**config.mk**
```make
export PLATFORM = asap7
export DESIGN_NAME = triloc_range_gen_flat
export DESIGN_NICKNAME = d
export VERILOG_FILES = /design/src/rtl/triloc_range_gen_pkg.sv /design/src/rtl/triloc_range_gen_if.sv /design/src/rtl/triloc_range_gen_isqrt.sv /design/src/rtl/triloc_range_gen.sv /design/src/flat_wrapper.sv
export SDC_FILE = /design/constraint.sdc
export NUM_CORES = 1
export LEC_CHECK = 0
export BUFFER_PORTS_ARGS = -buffer_cell BUFx3_ASAP7_75t_R
export CAP_MARGIN = 15
export CELL_PAD_IN_SITES_DETAIL_PLACEMENT = 2
export CELL_PAD_IN_SITES_GLOBAL_PLACEMENT = 2
export CORE_ASPECT_RATIO = 1.4
export CORE_MARGIN = 0.75
export CORE_UTILIZATION = 45
export CORNER = TC
export CTS_CLUSTER_DIAMETER = 40
export DETAILED_ROUTE_END_ITERATION = 6
export MAX_ROUTING_LAYER = M5
export PLACE_DENSITY_LB_ADDON = 0.1
export SYNTH_ARGS = -nofsm -noshare
export SYNTH_HDL_FRONTEND = slang
export SYNTH_SLANG_ARGS = --single-unit
export TNS_END_PERCENT = 10
```
**constraint.sdc**
```tcl
# times in ps, capacitances in fF
create_clock -name clk -period 2850 [get_ports clk]
set_input_delay 427.5 -clock clk [delete_from_list [all_inputs] [get_ports clk]]
set_output_delay 427.5 -clock clk [all_outputs]
set_load 2 [all_outputs]
```
**src/rtl/triloc_range_gen_pkg.sv**
```systemverilog
// triloc_pkg: shared constants, FSM state type and squaring helpers for the
// trilateration range generator and the trilateration core.
//   N      coordinate width (signed two's complement)
//   CW     packed coordinate word width (x in upper half, y in lower half)
//   RW     radius width, DW squared-distance width, QW radius word width
//   Q*_LSB field offsets of rA/rB/rC inside the radius word
package triloc_pkg;
  localparam int N      = 8;
  localparam int CW     = 2 * N;
  localparam int RW     = N + 1;
  localparam int DW     = 2 * N + 2;
  localparam int QW     = 3 * N + 3;
  localparam int QA_LSB = 2 * N + 2;
  localparam int QB_LSB = N + 1;
  localparam int QC_LSB = 0;

  typedef enum logic [1:0] {
    IDLE = 2'd0,
    SQ   = 2'd1,
    ROOT = 2'd2,
    DONE = 2'd3
  } state_e;

  // Square of a signed RW-bit difference; the result is always non-negative
  // and below 2^(DW-1), so the DW-bit product never wraps.
  function automatic logic [DW-1:0] square_s(input logic signed [RW-1:0] v);
    logic signed [DW-1:0] e;
    e = {{(DW-RW){v[RW-1]}}, v};
    return e * e;
  endfunction

  // Square of an unsigned RW-bit root candidate.
  function automatic logic [DW-1:0] square_u(input logic [RW-1:0] v);
    logic [DW-1:0] e;
    e = {{(DW-RW){1'b0}}, v};
    return e * e;
  endfunction
endpackage

```
**src/rtl/triloc_range_gen_if.sv**
```systemverilog
// triloc_range_gen_if: request/response bundle of the range generator.
//   in_valid/in_ready    request handshake
//   p0/p1/p2/t_input     anchor A/B/C and target coordinate words
//   out_valid/out_ready  result handshake, q packed radius word
// master = stimulus side, slave = the range generator.
interface triloc_range_gen_if;
  import triloc_pkg::*;

  logic          in_valid;
  logic          in_ready;
  logic [CW-1:0] p0_input;
  logic [CW-1:0] p1_input;
  logic [CW-1:0] p2_input;
  logic [CW-1:0] t_input;
  logic          out_valid;
  logic          out_ready;
  logic [QW-1:0] q;

  modport master (
    output in_valid, p0_input, p1_input, p2_input, t_input, out_ready,
    input  in_ready, out_valid, q
  );

  modport slave (
    input  in_valid, p0_input, p1_input, p2_input, t_input, out_ready,
    output in_ready, out_valid, q
  );
endinterface

```
**src/rtl/triloc_range_gen_isqrt.sv**
```systemverilog
// triloc_isqrt: bit-serial floor integer square root, one result bit per
// cycle, MSB first. load clears the root and arms bit N; the root is final
// in the cycle where done is high, exactly N+1 cycles after load.
//   clk, rst_n  clock and async active-low reset
//   load        start a new root (d must stay stable until done)
//   d           radicand
//   done        last-bit cycle; root is valid combinationally in this cycle
//   root        resolved root including the bit decided this cycle
module triloc_isqrt
  import triloc_pkg::*;
(
  input  logic          clk,
  input  logic          rst_n,
  input  logic          load,
  input  logic [DW-1:0] d,
  output logic          done,
  output logic [RW-1:0] root
);
  logic [RW-1:0] root_q, root_d;
  logic [RW-1:0] bit_q, bit_d;
  logic [RW-1:0] trial_s;
  logic [RW-1:0] res_s;

  // Trial bit decision: keep the candidate bit if its square still fits in d.
  always_comb begin
    trial_s = root_q | bit_q;
    if (square_u(trial_s) <= d) begin
      res_s = trial_s;
    end else begin
      res_s = root_q;
    end
  end

  // Next-state for the partial root and the one-hot bit pointer.
  always_comb begin
    root_d = root_q;
    bit_d  = bit_q;
    if (load) begin
      root_d = {RW{1'b0}};
      bit_d  = {1'b1, {(RW-1){1'b0}}};
    end else if (bit_q != {RW{1'b0}}) begin
      root_d = res_s;
      bit_d  = bit_q >> 1;
    end else begin
      root_d = root_q;
      bit_d  = bit_q;
    end
  end

  // Root and bit-pointer registers.
  always_ff @(posedge clk or negedge rst_n) begin
    if (!rst_n) begin
      root_q <= {RW{1'b0}};
      bit_q  <= {RW{1'b0}};
    end else begin
      root_q <= root_d;
      bit_q  <= bit_d;
    end
  end

  assign done = bit_q[0];
  assign root = res_s;
endmodule

```
**src/rtl/triloc_range_gen.sv**
```systemverilog
// triloc_range_gen: computes floor Euclidean distance from a target to three
// anchors, one anchor at a time through a shared bit-serial square root, and
// presents the packed radius word {rA, rB, rC}.
//   clk, rst_n  clock and async active-low reset
//   bus         triloc_range_gen_if.slave (request in, radius word out)
module triloc_range_gen
  import triloc_pkg::*;
(
  input  logic               clk,
  input  logic               rst_n,
  triloc_range_gen_if.slave  bus
);
  state_e        state_q, state_d;
  logic [1:0]    k_q, k_d;
  logic [CW-1:0] p0_q, p0_d, p1_q, p1_d, p2_q, p2_d, t_q, t_d;
  logic [DW-1:0] d_q, d_d;
  logic [RW-1:0] ra_q, ra_d, rb_q, rb_d;
  logic [QW-1:0] q_q, q_d;
  logic          out_valid_q, out_valid_d;
  logic          in_ready_q, in_ready_d;

  logic [CW-1:0]        anchor_s;
  logic signed [RW-1:0] dx_s, dy_s;
  logic [DW-1:0]        sq_s;
  logic                 load_s;
  logic                 done_s;
  logic [RW-1:0]        root_s;

  // Anchor mux for the anchor currently being ranged.
  always_comb begin
    case (k_q)
      2'd0:    anchor_s = p0_q;
      2'd1:    anchor_s = p1_q;
      default: anchor_s = p2_q;
    endcase
  end

  // Squarer: differences are sign-extended to N+1 bits so they never wrap.
  always_comb begin
    dx_s = {t_q[CW-1], t_q[CW-1:N]} - {anchor_s[CW-1], anchor_s[CW-1:N]};
    dy_s = {t_q[N-1], t_q[N-1:0]} - {anchor_s[N-1], anchor_s[N-1:0]};
    sq_s = square_s(dx_s) + square_s(dy_s);
  end

  triloc_isqrt u_isqrt (
    .clk   (clk),
    .rst_n (rst_n),
    .load  (load_s),
    .d     (d_q),
    .done  (done_s),
    .root  (root_s)
  );

  // FSM and datapath next-state. rA/rB are staged internally so q only
  // changes when the complete word is published on entry to DONE.
  always_comb begin
    state_d     = state_q;
    k_d         = k_q;
    p0_d        = p0_q;
    p1_d        = p1_q;
    p2_d        = p2_q;
    t_d         = t_q;
    d_d         = d_q;
    ra_d        = ra_q;
    rb_d        = rb_q;
    q_d         = q_q;
    out_valid_d = out_valid_q;
    in_ready_d  = in_ready_q;
    load_s      = 1'b0;
    case (state_q)
      IDLE: begin
        if (bus.in_valid) begin
          p0_d       = bus.p0_input;
          p1_d       = bus.p1_input;
          p2_d       = bus.p2_input;
          t_d        = bus.t_input;
          k_d        = 2'd0;
          in_ready_d = 1'b0;
          state_d    = SQ;
        end else begin
          state_d = IDLE;
        end
      end
      SQ: begin
        d_d     = sq_s;
        load_s  = 1'b1;
        state_d = ROOT;
      end
      ROOT: begin
        if (done_s) begin
          case (k_q)
            2'd0: begin
              ra_d    = root_s;
              k_d     = 2'd1;
              state_d = SQ;
            end
            2'd1: begin
              rb_d    = root_s;
              k_d     = 2'd2;
              state_d = SQ;
            end
            default: begin
              q_d         = {ra_q, rb_q, root_s};
              out_valid_d = 1'b1;
              state_d     = DONE;
            end
          endcase
        end else begin
          state_d = ROOT;
        end
      end
      DONE: begin
        if (bus.out_ready) begin
          out_valid_d = 1'b0;
          in_ready_d  = 1'b1;
          state_d     = IDLE;
        end else begin
          state_d = DONE;
        end
      end
      default: begin
        out_valid_d = 1'b0;
        in_ready_d  = 1'b1;
        state_d     = IDLE;
      end
    endcase
  end

  // State and datapath registers.
  always_ff @(posedge clk or negedge rst_n) begin
    if (!rst_n) begin
      state_q     <= IDLE;
      k_q         <= 2'd0;
      p0_q        <= {CW{1'b0}};
      p1_q        <= {CW{1'b0}};
      p2_q        <= {CW{1'b0}};
      t_q         <= {CW{1'b0}};
      d_q         <= {DW{1'b0}};
      ra_q        <= {RW{1'b0}};
      rb_q        <= {RW{1'b0}};
      q_q         <= {QW{1'b0}};
      out_valid_q <= 1'b0;
      in_ready_q  <= 1'b1;
    end else begin
      state_q     <= state_d;
      k_q         <= k_d;
      p0_q        <= p0_d;
      p1_q        <= p1_d;
      p2_q        <= p2_d;
      t_q         <= t_d;
      d_q         <= d_d;
      ra_q        <= ra_d;
      rb_q        <= rb_d;
      q_q         <= q_d;
      out_valid_q <= out_valid_d;
      in_ready_q  <= in_ready_d;
    end
  end

  assign bus.in_ready  = in_ready_q;
  assign bus.out_valid = out_valid_q;
  assign bus.q         = q_q;
endmodule

```
**src/flat_wrapper.sv**
```systemverilog
// flat-port wrapper written by rule: the top's interface ports become plain ports
module triloc_range_gen_flat import triloc_pkg::*;
  (clk, rst_n, bus_in_valid, bus_p0_input, bus_p1_input, bus_p2_input, bus_t_input, bus_out_ready, bus_in_ready, bus_out_valid, bus_q);
  triloc_range_gen_if bus_i ();
  input  logic clk;
  input  logic rst_n;
  input wire logic [$bits(bus_i.in_valid)-1:0] bus_in_valid;
  input wire logic [$bits(bus_i.p0_input)-1:0] bus_p0_input;
  input wire logic [$bits(bus_i.p1_input)-1:0] bus_p1_input;
  input wire logic [$bits(bus_i.p2_input)-1:0] bus_p2_input;
  input wire logic [$bits(bus_i.t_input)-1:0] bus_t_input;
  input wire logic [$bits(bus_i.out_ready)-1:0] bus_out_ready;
  output wire logic [$bits(bus_i.in_ready)-1:0] bus_in_ready;
  output wire logic [$bits(bus_i.out_valid)-1:0] bus_out_valid;
  output wire logic [$bits(bus_i.q)-1:0] bus_q;
  assign bus_i.in_valid = bus_in_valid;
  assign bus_i.p0_input = bus_p0_input;
  assign bus_i.p1_input = bus_p1_input;
  assign bus_i.p2_input = bus_p2_input;
  assign bus_i.t_input = bus_t_input;
  assign bus_i.out_ready = bus_out_ready;
  assign bus_in_ready = bus_i.in_ready;
  assign bus_out_valid = bus_i.out_valid;
  assign bus_q = bus_i.q;
  triloc_range_gen u_core (.clk(clk), .rst_n(rst_n), .bus(bus_i));
endmodule
```
After elaboration in Yosys (flattened, before gate mapping). Cells that the tools add are included.

$add $sub $neg: 3. $mul: 3. Order comparisons: 1. Equality and inequality tests: 9. Multiplexer cells: 23. Bitwise gates (word level): 2. Reduce and logical (&&, ||, !) cells: 15.

Operator list (number): 9-bit by 9-bit multiplier with 18-bit output (3); 9-bit two-way mux (5); 16-bit case mux with 2 select lines (1); 18-bit adder (1); 18-bit less-or-equal comparator (1); 8-bit by 8-bit subtractor with 9-bit output (2); 3-bit AND reduction (4); 2-bit two-way mux (5); 9-bit bitwise OR (1); 9-bit nonzero test (1); 2-bit != test (second input constant) (4); 2-bit case mux with 2 select lines (2); 2-bit case mux with 4 select lines (1); 4-bit AND reduction (2); 2-bit nonzero test (4); 1-bit two-way mux (7); 2-bit by 1-bit == test with 1-bit output (second input constant) (2); 2-bit == test (second input constant) (2); 2-bit zero test (2); 1-bit case mux with 2 select lines (2); 3-bit != test (second input constant) (1); 2-bit AND reduction (1); 2-bit OR reduction (1); 1-bit inverter (1).

Register bits: 151. Output and inout port bits: 29. Logic and storage cells: 70.

Depth between registers and ports, before layout. Gate-level depths: netlist of the first run.

Depth after elaboration: 6. Depth in mapped cells: 39. Depth with buffers taken out: 36.

By module. From an unflattened synthesis of the first run, not the netlist that was laid out.

Cell total of the unflattened synthesis: 1803. Area total of the unflattened synthesis: 229.737 sq um.

By module, submodules not included: triloc_range_gen (times used 1, cells each 1364, area each 176.841 sq um, sequential area each 50.418 sq um); triloc_isqrt (times used 1, cells each 439, area each 52.896 sq um, sequential area each 6.823 sq um).

Least setup slack after synthesis of the first run. No wires, ideal clock.

Kind: register -> register. From: register u_core.k_q[1]. To: register u_core.d_q[16]. Arrival time: 1216.6 ps. Required time: 2831.2 ps. Path slack: 1614.5 ps. Cell stages (with the launch flop): 35. Path buffers: 3. Clock period less this slack: 1235.5 ps. Path through: DFFASRHQNx1 > BUFx6f > BUFx6f > OA211x2 > OR2x2 > INVx1 > FAx1 > AND2x2 > OA211x2 > OR4x1 > MAJx2 > MAJx2 > AOI21x1 > XNOR2x2 > INVx1 > BUFx2 > AND2x2 > INVx1 > FAx1 > FAx1 > FAx1 > FAx1 > INVx1 > FAx1 > INVx1 > FAx1 > XNOR2x2 > XOR2x2 > AND2x2 > AO21x1 > AO21x1 > AO221x1 > AND3x1 > XNOR2x1 > OA21x2.

Cells in the longest elaborated chain, start to end: 5. Elaborated cells on any way between the ends: 8. Classes of those cells: 3 x add/sub; 2 x mul; 1 x eq/ne; 1 x mux; 1 x reduce/logical.

RTL lines: start, declared (line triloc_range_gen.sv:14) `logic [1:0] k_q, k_d;`; start signal, assigned (line triloc_range_gen.sv:146) `k_q <= k_d;`; 2-bit by 1-bit == test with 1-bit output / 2-bit zero test (equally long branches) (line triloc_range_gen.sv:31) `case (k_q)`; 16-bit case mux with 2 select lines (*) (line triloc_range_gen.sv:31); 8-bit by 8-bit subtractor with 9-bit output (on tied branches) (line triloc_range_gen.sv:40, triloc_range_gen.sv:41); 9-bit by 9-bit multiplier with 18-bit output (line triloc_range_gen_pkg.sv:29) `return e * e;`; 18-bit adder (*) (line triloc_range_gen.sv:42) `sq_s = square_s(dx_s) + square_s(dy_s);`; end signal, assigned (line triloc_range_gen.sv:138) `d_q <= {DW{1'b0}};`; end, declared (line triloc_range_gen.sv:16) `logic [DW-1:0] d_q, d_d;`.

Mark *: on every way between the ends. The rest lies on a longest branch, timed or not. A chain may end at the register's enable or synchronous reset.

Worst setup path after layout of the first run.
From: register u_core.k_q[1]. To: register u_core.d_q[17].

Same word-level chain as after synthesis.

==> results of run 1 <==
==> worst paths after layout <==
| kind | from | depth (start not counted) | endpoint |
|---|---|---|---|
| min reg2reg | u_core.bus.q[5] | 1 | u_core.bus.q[5] |
| max in group asynchronous | rst_n | 2 | u_core.bus.in_ready |
| min in group asynchronous | rst_n | 1 | u_core.d_q[17] |
| max reg2reg | u_core.k_q[1] | 28 | u_core.d_q[17] |
| min | u_core.bus.q[5] | 1 | u_core.bus.q[5] |
| max | u_core.k_q[1] | 28 | u_core.d_q[17] |
==> sequential cells by signal, indices dropped and copies added, names as in the netlist <==
name                   count
u_core.p1_q               16
u_core.bus.q              27
u_core.bus.in_ready        1
u_core.k_q                 2
u_core.p2_q               16
u_core.u_isqrt.bit_q       9
u_core.bus.out_valid       1
u_core.d_q                18
u_core.p0_q               16
u_core.ra_q                9
u_core.u_isqrt.root_q      9
u_core.t_q                16
u_core.state_q             2
u_core.rb_q                9
==> synth_stat cells, drive strengths merged <==
cell type	instances
NOR3	4
AO222	1
OR2	38
MAJ	51
AO32	12
AND4	9
OA21	66
NOR2	95
TIEHI	1
AND3	42
AOI22	28
OR5	1
AOI211	10
OAI22	1
OA221	1
OA22	2
FA	126
OA31	3
BUF	79
AOI221	4
OA211	34
NAND3	2
AO22	11
OAI21	9
INV	250
OA33	2
XNOR2	117
AND2	151
AO21	122
NAND2	107
AO31	3
OR4	9
OR3	34
AOI21	14
XOR2	44
AO221	9
AND5	2
DFFASRHQN	151
AO211	2
==> layout make-up <==
cell class,count,area (sq um)
Clock buffer,17,5.31
Clock inverter,15,3.38
Fill cell,3180,235
Inverter,250,11.0
Multi-Input combinational cell,1166,140
Sequential cell,151,57.2
Tap cell,190,5.54
Tie cell,151,6.60
Timing Repair Buffer,106,9.40
==> per-layer routing <==
metal | routed length (um) | global-route usage | up-vias
M1 | - | - | 5273
M2 | 1640 | 0.207 | 8387
M3 | 2930 | 0.274 | 421
M4 | 159 | 0.0149 | 69
M5 | 73 | 0.0181 | 0
M6 | 0 | - | 0
M7 | 0 | - | -
==> critical path, delay by kind of cell (launching register included) <==
family,cells,cell delay [ps]
fa+ha+maj,8,602
xor+xnor,4,182
buf+inv,5,263
simple gates,4,136
compound gates,7,196
flops,1,101
==> cells by family (layout without fill, tap and decap cells) <==
logic type | count (synthesis) | in the layout | share of synthesized area
AOI/OAI and AO/OA | 334 | 334 | 0.176
adders and majority gates | 177 | 177 | 0.150
DFF | 151 | 151 | 0.266
buffers and inverters | 329 | 388 | 0.0823
other | 1 | 151 | 0.000203
and+or+nand+nor | 494 | 494 | 0.206
xor gates and xnor gates | 161 | 161 | 0.120
==> per-stage QoR <==
step | worst slack (ps) | util | hold WS (ps) | instances
2_1_floorplan | 1615 | - | 54.7 | 1797
3_3_place_gp | 1368 | 0.486 | 57.1 | 2014
3_5_place_dp | 1324 | 0.486 | 57.6 | 2014
4_1_cts | 1316 | 0.504 | 57.1 | 2046
5_1_grt | 1248 | 0.504 | 58.4 | 2046
6_report | 1328 | 0.504 | 57.3 | 2046
==> cells in the final DEF, fill, tap and decap left out, types with 34 or more instances in the layout <==
cell type and count:
INVx1 247, DFFASRHQNx1 151, TIEHIx1 151, AND2x2 149, FAx1 126, AO21x1 121
XNOR2x2 113, NAND2x1 104, BUFx3 103, NOR2x1 95, OA21x2 66, MAJx2 51
XOR2x2 44, AND3x1 42, OR2x2 38, OA211x2 34, OR3x1 34
==> results.toml, run 1 <==
[timing]
finalHoldViolCount = 0
period_share = 0.534
rsz0062_at_grt = "no"
relSlewSlack = -0.0173
max_freq_mhz = 657
worstMarginPinSlew_ps = 326
finalSetupViolations = 0
fin_crit_ps = 1522
finalClockSkew_ps = 9.54
finalSetupTns_ps = 0
final_max_slew_viol_count = 19

[clocking]
clk_latency_ps = 84
h-tree-depth = 4
cts_resized = 0
clk_pin_slew_ps = 16
cts_hold_buffers = 0
cts_tree = "built"
clock_path_buffers = 2
numClockSinks = 151
postCtsSetupBuffers = 0
cts_buffers = 17
ctsRootBufferMaster = "BUFx8"

[detailed_routing]
post_drt_wl_per_cell_um = 2.34
drc = 0
drtIter0Drc = 330
first_pass_iters = 4
antenna_left = 0
vias = 14200
drt_wl_total_um = 4800
vias_per_cell = 6.92

[logic_synthesis]
syn_area_per_cell_sq_um = 0.131
ys_types = 49
ys_seq_area_frac = 0.266
yosysTopAreaCell = "DFFASRHQNx1"
synth-seq-cells = 151
synth_area_leaders = "DFFASRHQNx1, FAx1, XNOR2x2"
synthCells = 1647
synth_top_cell_area_share = 0.266
yosys_warnings = 1
synthesis.area_sq_um = 215

[outcome]
status = "complete, but fails checks"
violations = "max-slew violations"

[placement]
hpwlAfterDp_um = 3890
gp_congestion = 0.627
dpl_cell_area_sq_um = 230
io_buffers = 96

[layout]
stdcell_area_sq_um = 239
syn_to_final_growth_pct = 10.9
diodes = 0
drive_above_1_share = 0.354
layout.nets = 2037

[worst_setup_path]
end_kind = "register"
critPathSlowestCell = "FAx1"
slowest_delay_ps = 184
crit_top_cell = "FAx1"
worst_ep_required_time_ps = 2907
start_kind = "register"
arrival_ps = 1579
worstPathMaxFanout = 23
r2r_slack_ps = 1328
critPathKind = "register to register"

[floorplanning]
core_area_sq_um = 474
dieArea_sq_um = 548
dieHeight_um = 27.4
pin_count = 97
initial_utilization = 0.455
die_width_um = 20.0
fp-row-count = 95

[grt]
grt_pass1_wl_um = 7670
grt_usage = 0.141
grt_max_degree = 99
grt_pass1_vias = 14800
gr-total-overflow = 0

[hold_path]
worst_hold_path_type = "register to register"

[run]
maxCapViolations = 0
Power of run 1 is not shown: default switching activity piles up to over one toggle a cycle in this logic, so the estimate is an artifact.
==> run 2: changes to the inputs <==
--- a/config.mk
+++ b/config.mk
@@ -11,7 +11,7 @@
 export CELL_PAD_IN_SITES_GLOBAL_PLACEMENT = 2
 export CORE_ASPECT_RATIO = 1.4
 export CORE_MARGIN = 0.75
-export CORE_UTILIZATION = 45
+export CORE_UTILIZATION = 42
 export CORNER = TC
 export CTS_CLUSTER_DIAMETER = 40
 export DETAILED_ROUTE_END_ITERATION = 6
==> constraint.sdc (replaced) <==
# times in ps, capacitances in fF
create_clock -name clk -period 1430 [get_ports clk]
set_input_delay 214.5 -clock clk [delete_from_list [all_inputs] [get_ports clk]]
set_output_delay 214.5 -clock clk [all_outputs]
set_load 2 [all_outputs]
==> run 2 against run 1 <==
Net effect:
- the run now ends clean
- first-iteration DRC count is 8.2% lower
- register-to-register slack lost 1200 ps
- utilization is 3.3 points lower
- worst hold slack worse by 0.61 ps
- clock-buffer cell count is the same
- via count is 0.30% higher
- worst setup slack got worse by 1200 ps
- cell count grew 0.98%
- critical path type unchanged
==> results.toml, run 2 (same netlist as run 1, synthesis figures left out) <==
[outcome]
status = "finished clean"

[layout]
layout_commonest_cell = "INVx1"
diodes = 0
drive_above_1_share = 0.359
n_fill_cell = 3304
multi_input_area_sq_um = 140
layout.nets = 2049
instances_no_fill = 2066
syn_to_final_growth_pct = 11.9
seqCellArea_sq_um = 57.2
final_cell_mix = "INVx1, DFFASRHQNx1, TIEHIx1"
largest_reg_flops = 27

[floorplanning]
die_width_um = 20.6
core_area_sq_um = 511
fp-row-count = 99
pin_count = 97
dieHeight_um = 28.3
dieArea_sq_um = 584
initial_utilization = 0.422

[detailed_routing]
drtIter0Drc = 303
antenna_left = 0
vias = 14200
drt_wl_total_um = 4890
post_drt_wl_per_cell_um = 2.37
vias_per_cell = 6.87
drc = 0
first_pass_iters = 4

[timing]
worstMarginPinSlew_ps = 263
relSlewSlack = 0.177
period_share = 0.938
finalHoldViolCount = 0
rsz0062_at_grt = "no"
max_freq_mhz = 746
final_max_slew_viol_count = 0
layout_setup_ws_ps = 89.3
finalSetupTns_ps = 0
fin_crit_ps = 1341
finalClockSkew_ps = 8.83
finalSetupViolations = 0

[grt]
grt_usage = 0.135
gr-total-overflow = 0
grt_pass1_vias = 14800
grt_max_degree = 99
grt_pass1_wl_um = 7740

[worst_setup_path]
slowest_delay_ps = 110
critPathSlowestCell = "DFFASRHQNx1"
worstPathMaxFanout = 17
arrival_ps = 1401
crit_top_cell = "FAx1"
critPathKind = "register to register"
start_kind = "register"
end_kind = "register"
worst_ep_required_time_ps = 1491
r2r_cells = 33

[clocking]
numClockSinks = 151
cts_tree = "built"
clk_pin_slew_ps = 15
cts_hold_buffers = 0
cts_buffers = 17
h-tree-depth = 4
clock_path_buffers = 2
ctsRootBufferMaster = "BUFx8"
clk_latency_ps = 83

[placement]
hpwlAfterDp_um = 3980
pre_cts_slack_ps = 27.5
gp_congestion = 0.641
io_buffers = 96
dp.cells = 2029

[hold_path]
hold_depth = 1
worst_hold_path_type = "register to register"

[run]
maxCapViolations = 0
run 2: repair_timing:
item / CTS / global route
resized for setup: 0 / 1
endpoints found under the setup margin: 0 / 2
setup buffers: 0 / 3
run 2: layout make-up:
class | instances | share of cell area
Sequential cell | 151 | 0.237
Inverter | 250 | 0.0456
Multi-Input combinational cell | 1166 | 0.583
Timing Repair Buffer | 118 | 0.0451
Tap cell | 198 | 0.0240
Clock inverter | 15 | 0.0159
Tie cell | 151 | 0.0274
Clock buffer | 17 | 0.0220
run 2: per-stage QoR:
stage | utilization | instance area (sq um) | hold WS, ps
4_1_cts | 0.470 | 240 | 57.3
3_3_place_gp | 0.452 | 231 | 56.5
6_report | 0.472 | 241 | 56.7
2_1_floorplan | - | 222 | 54.7
3_5_place_dp | 0.452 | 231 | 57.7
5_1_grt | 0.472 | 241 | 59.1
run 2: metal layers:
layer  GRT usage  up-vias  wire length, um
M4        0.0151       82              142
M6             -        0                0
M5        0.0150        0               85
M2         0.202     8457             1720
M3         0.261      354             2950
M1             -     5299                -
M7             -        -                0
run 2: worst paths after layout:
path,slack (ps),startpoint,end
worst max-delay path,89,u_core.k_q[0],u_core.d_q[16]
worst min-delay path,57,u_core.bus.q[1],u_core.bus.q[1]
worst max register to register,89,u_core.k_q[0],u_core.d_q[16]
worst min register to register,57,u_core.bus.q[1],u_core.bus.q[1]
max in group asynchronous,1077,rst_n,u_core.d_q[16]
min in group asynchronous,144,rst_n,u_core.bus.q[13]
run 2: critical path, delay by kind of cell (launching register included):
family | cells | cell delay [ps]
buf+inv | 7 | 198
xor+xnor | 3 | 97
compound gates | 8 | 292
simple gates | 6 | 169
flops | 1 | 110
fa+ha+maj | 9 | 436
Power of run 2 is left out for the same reason.
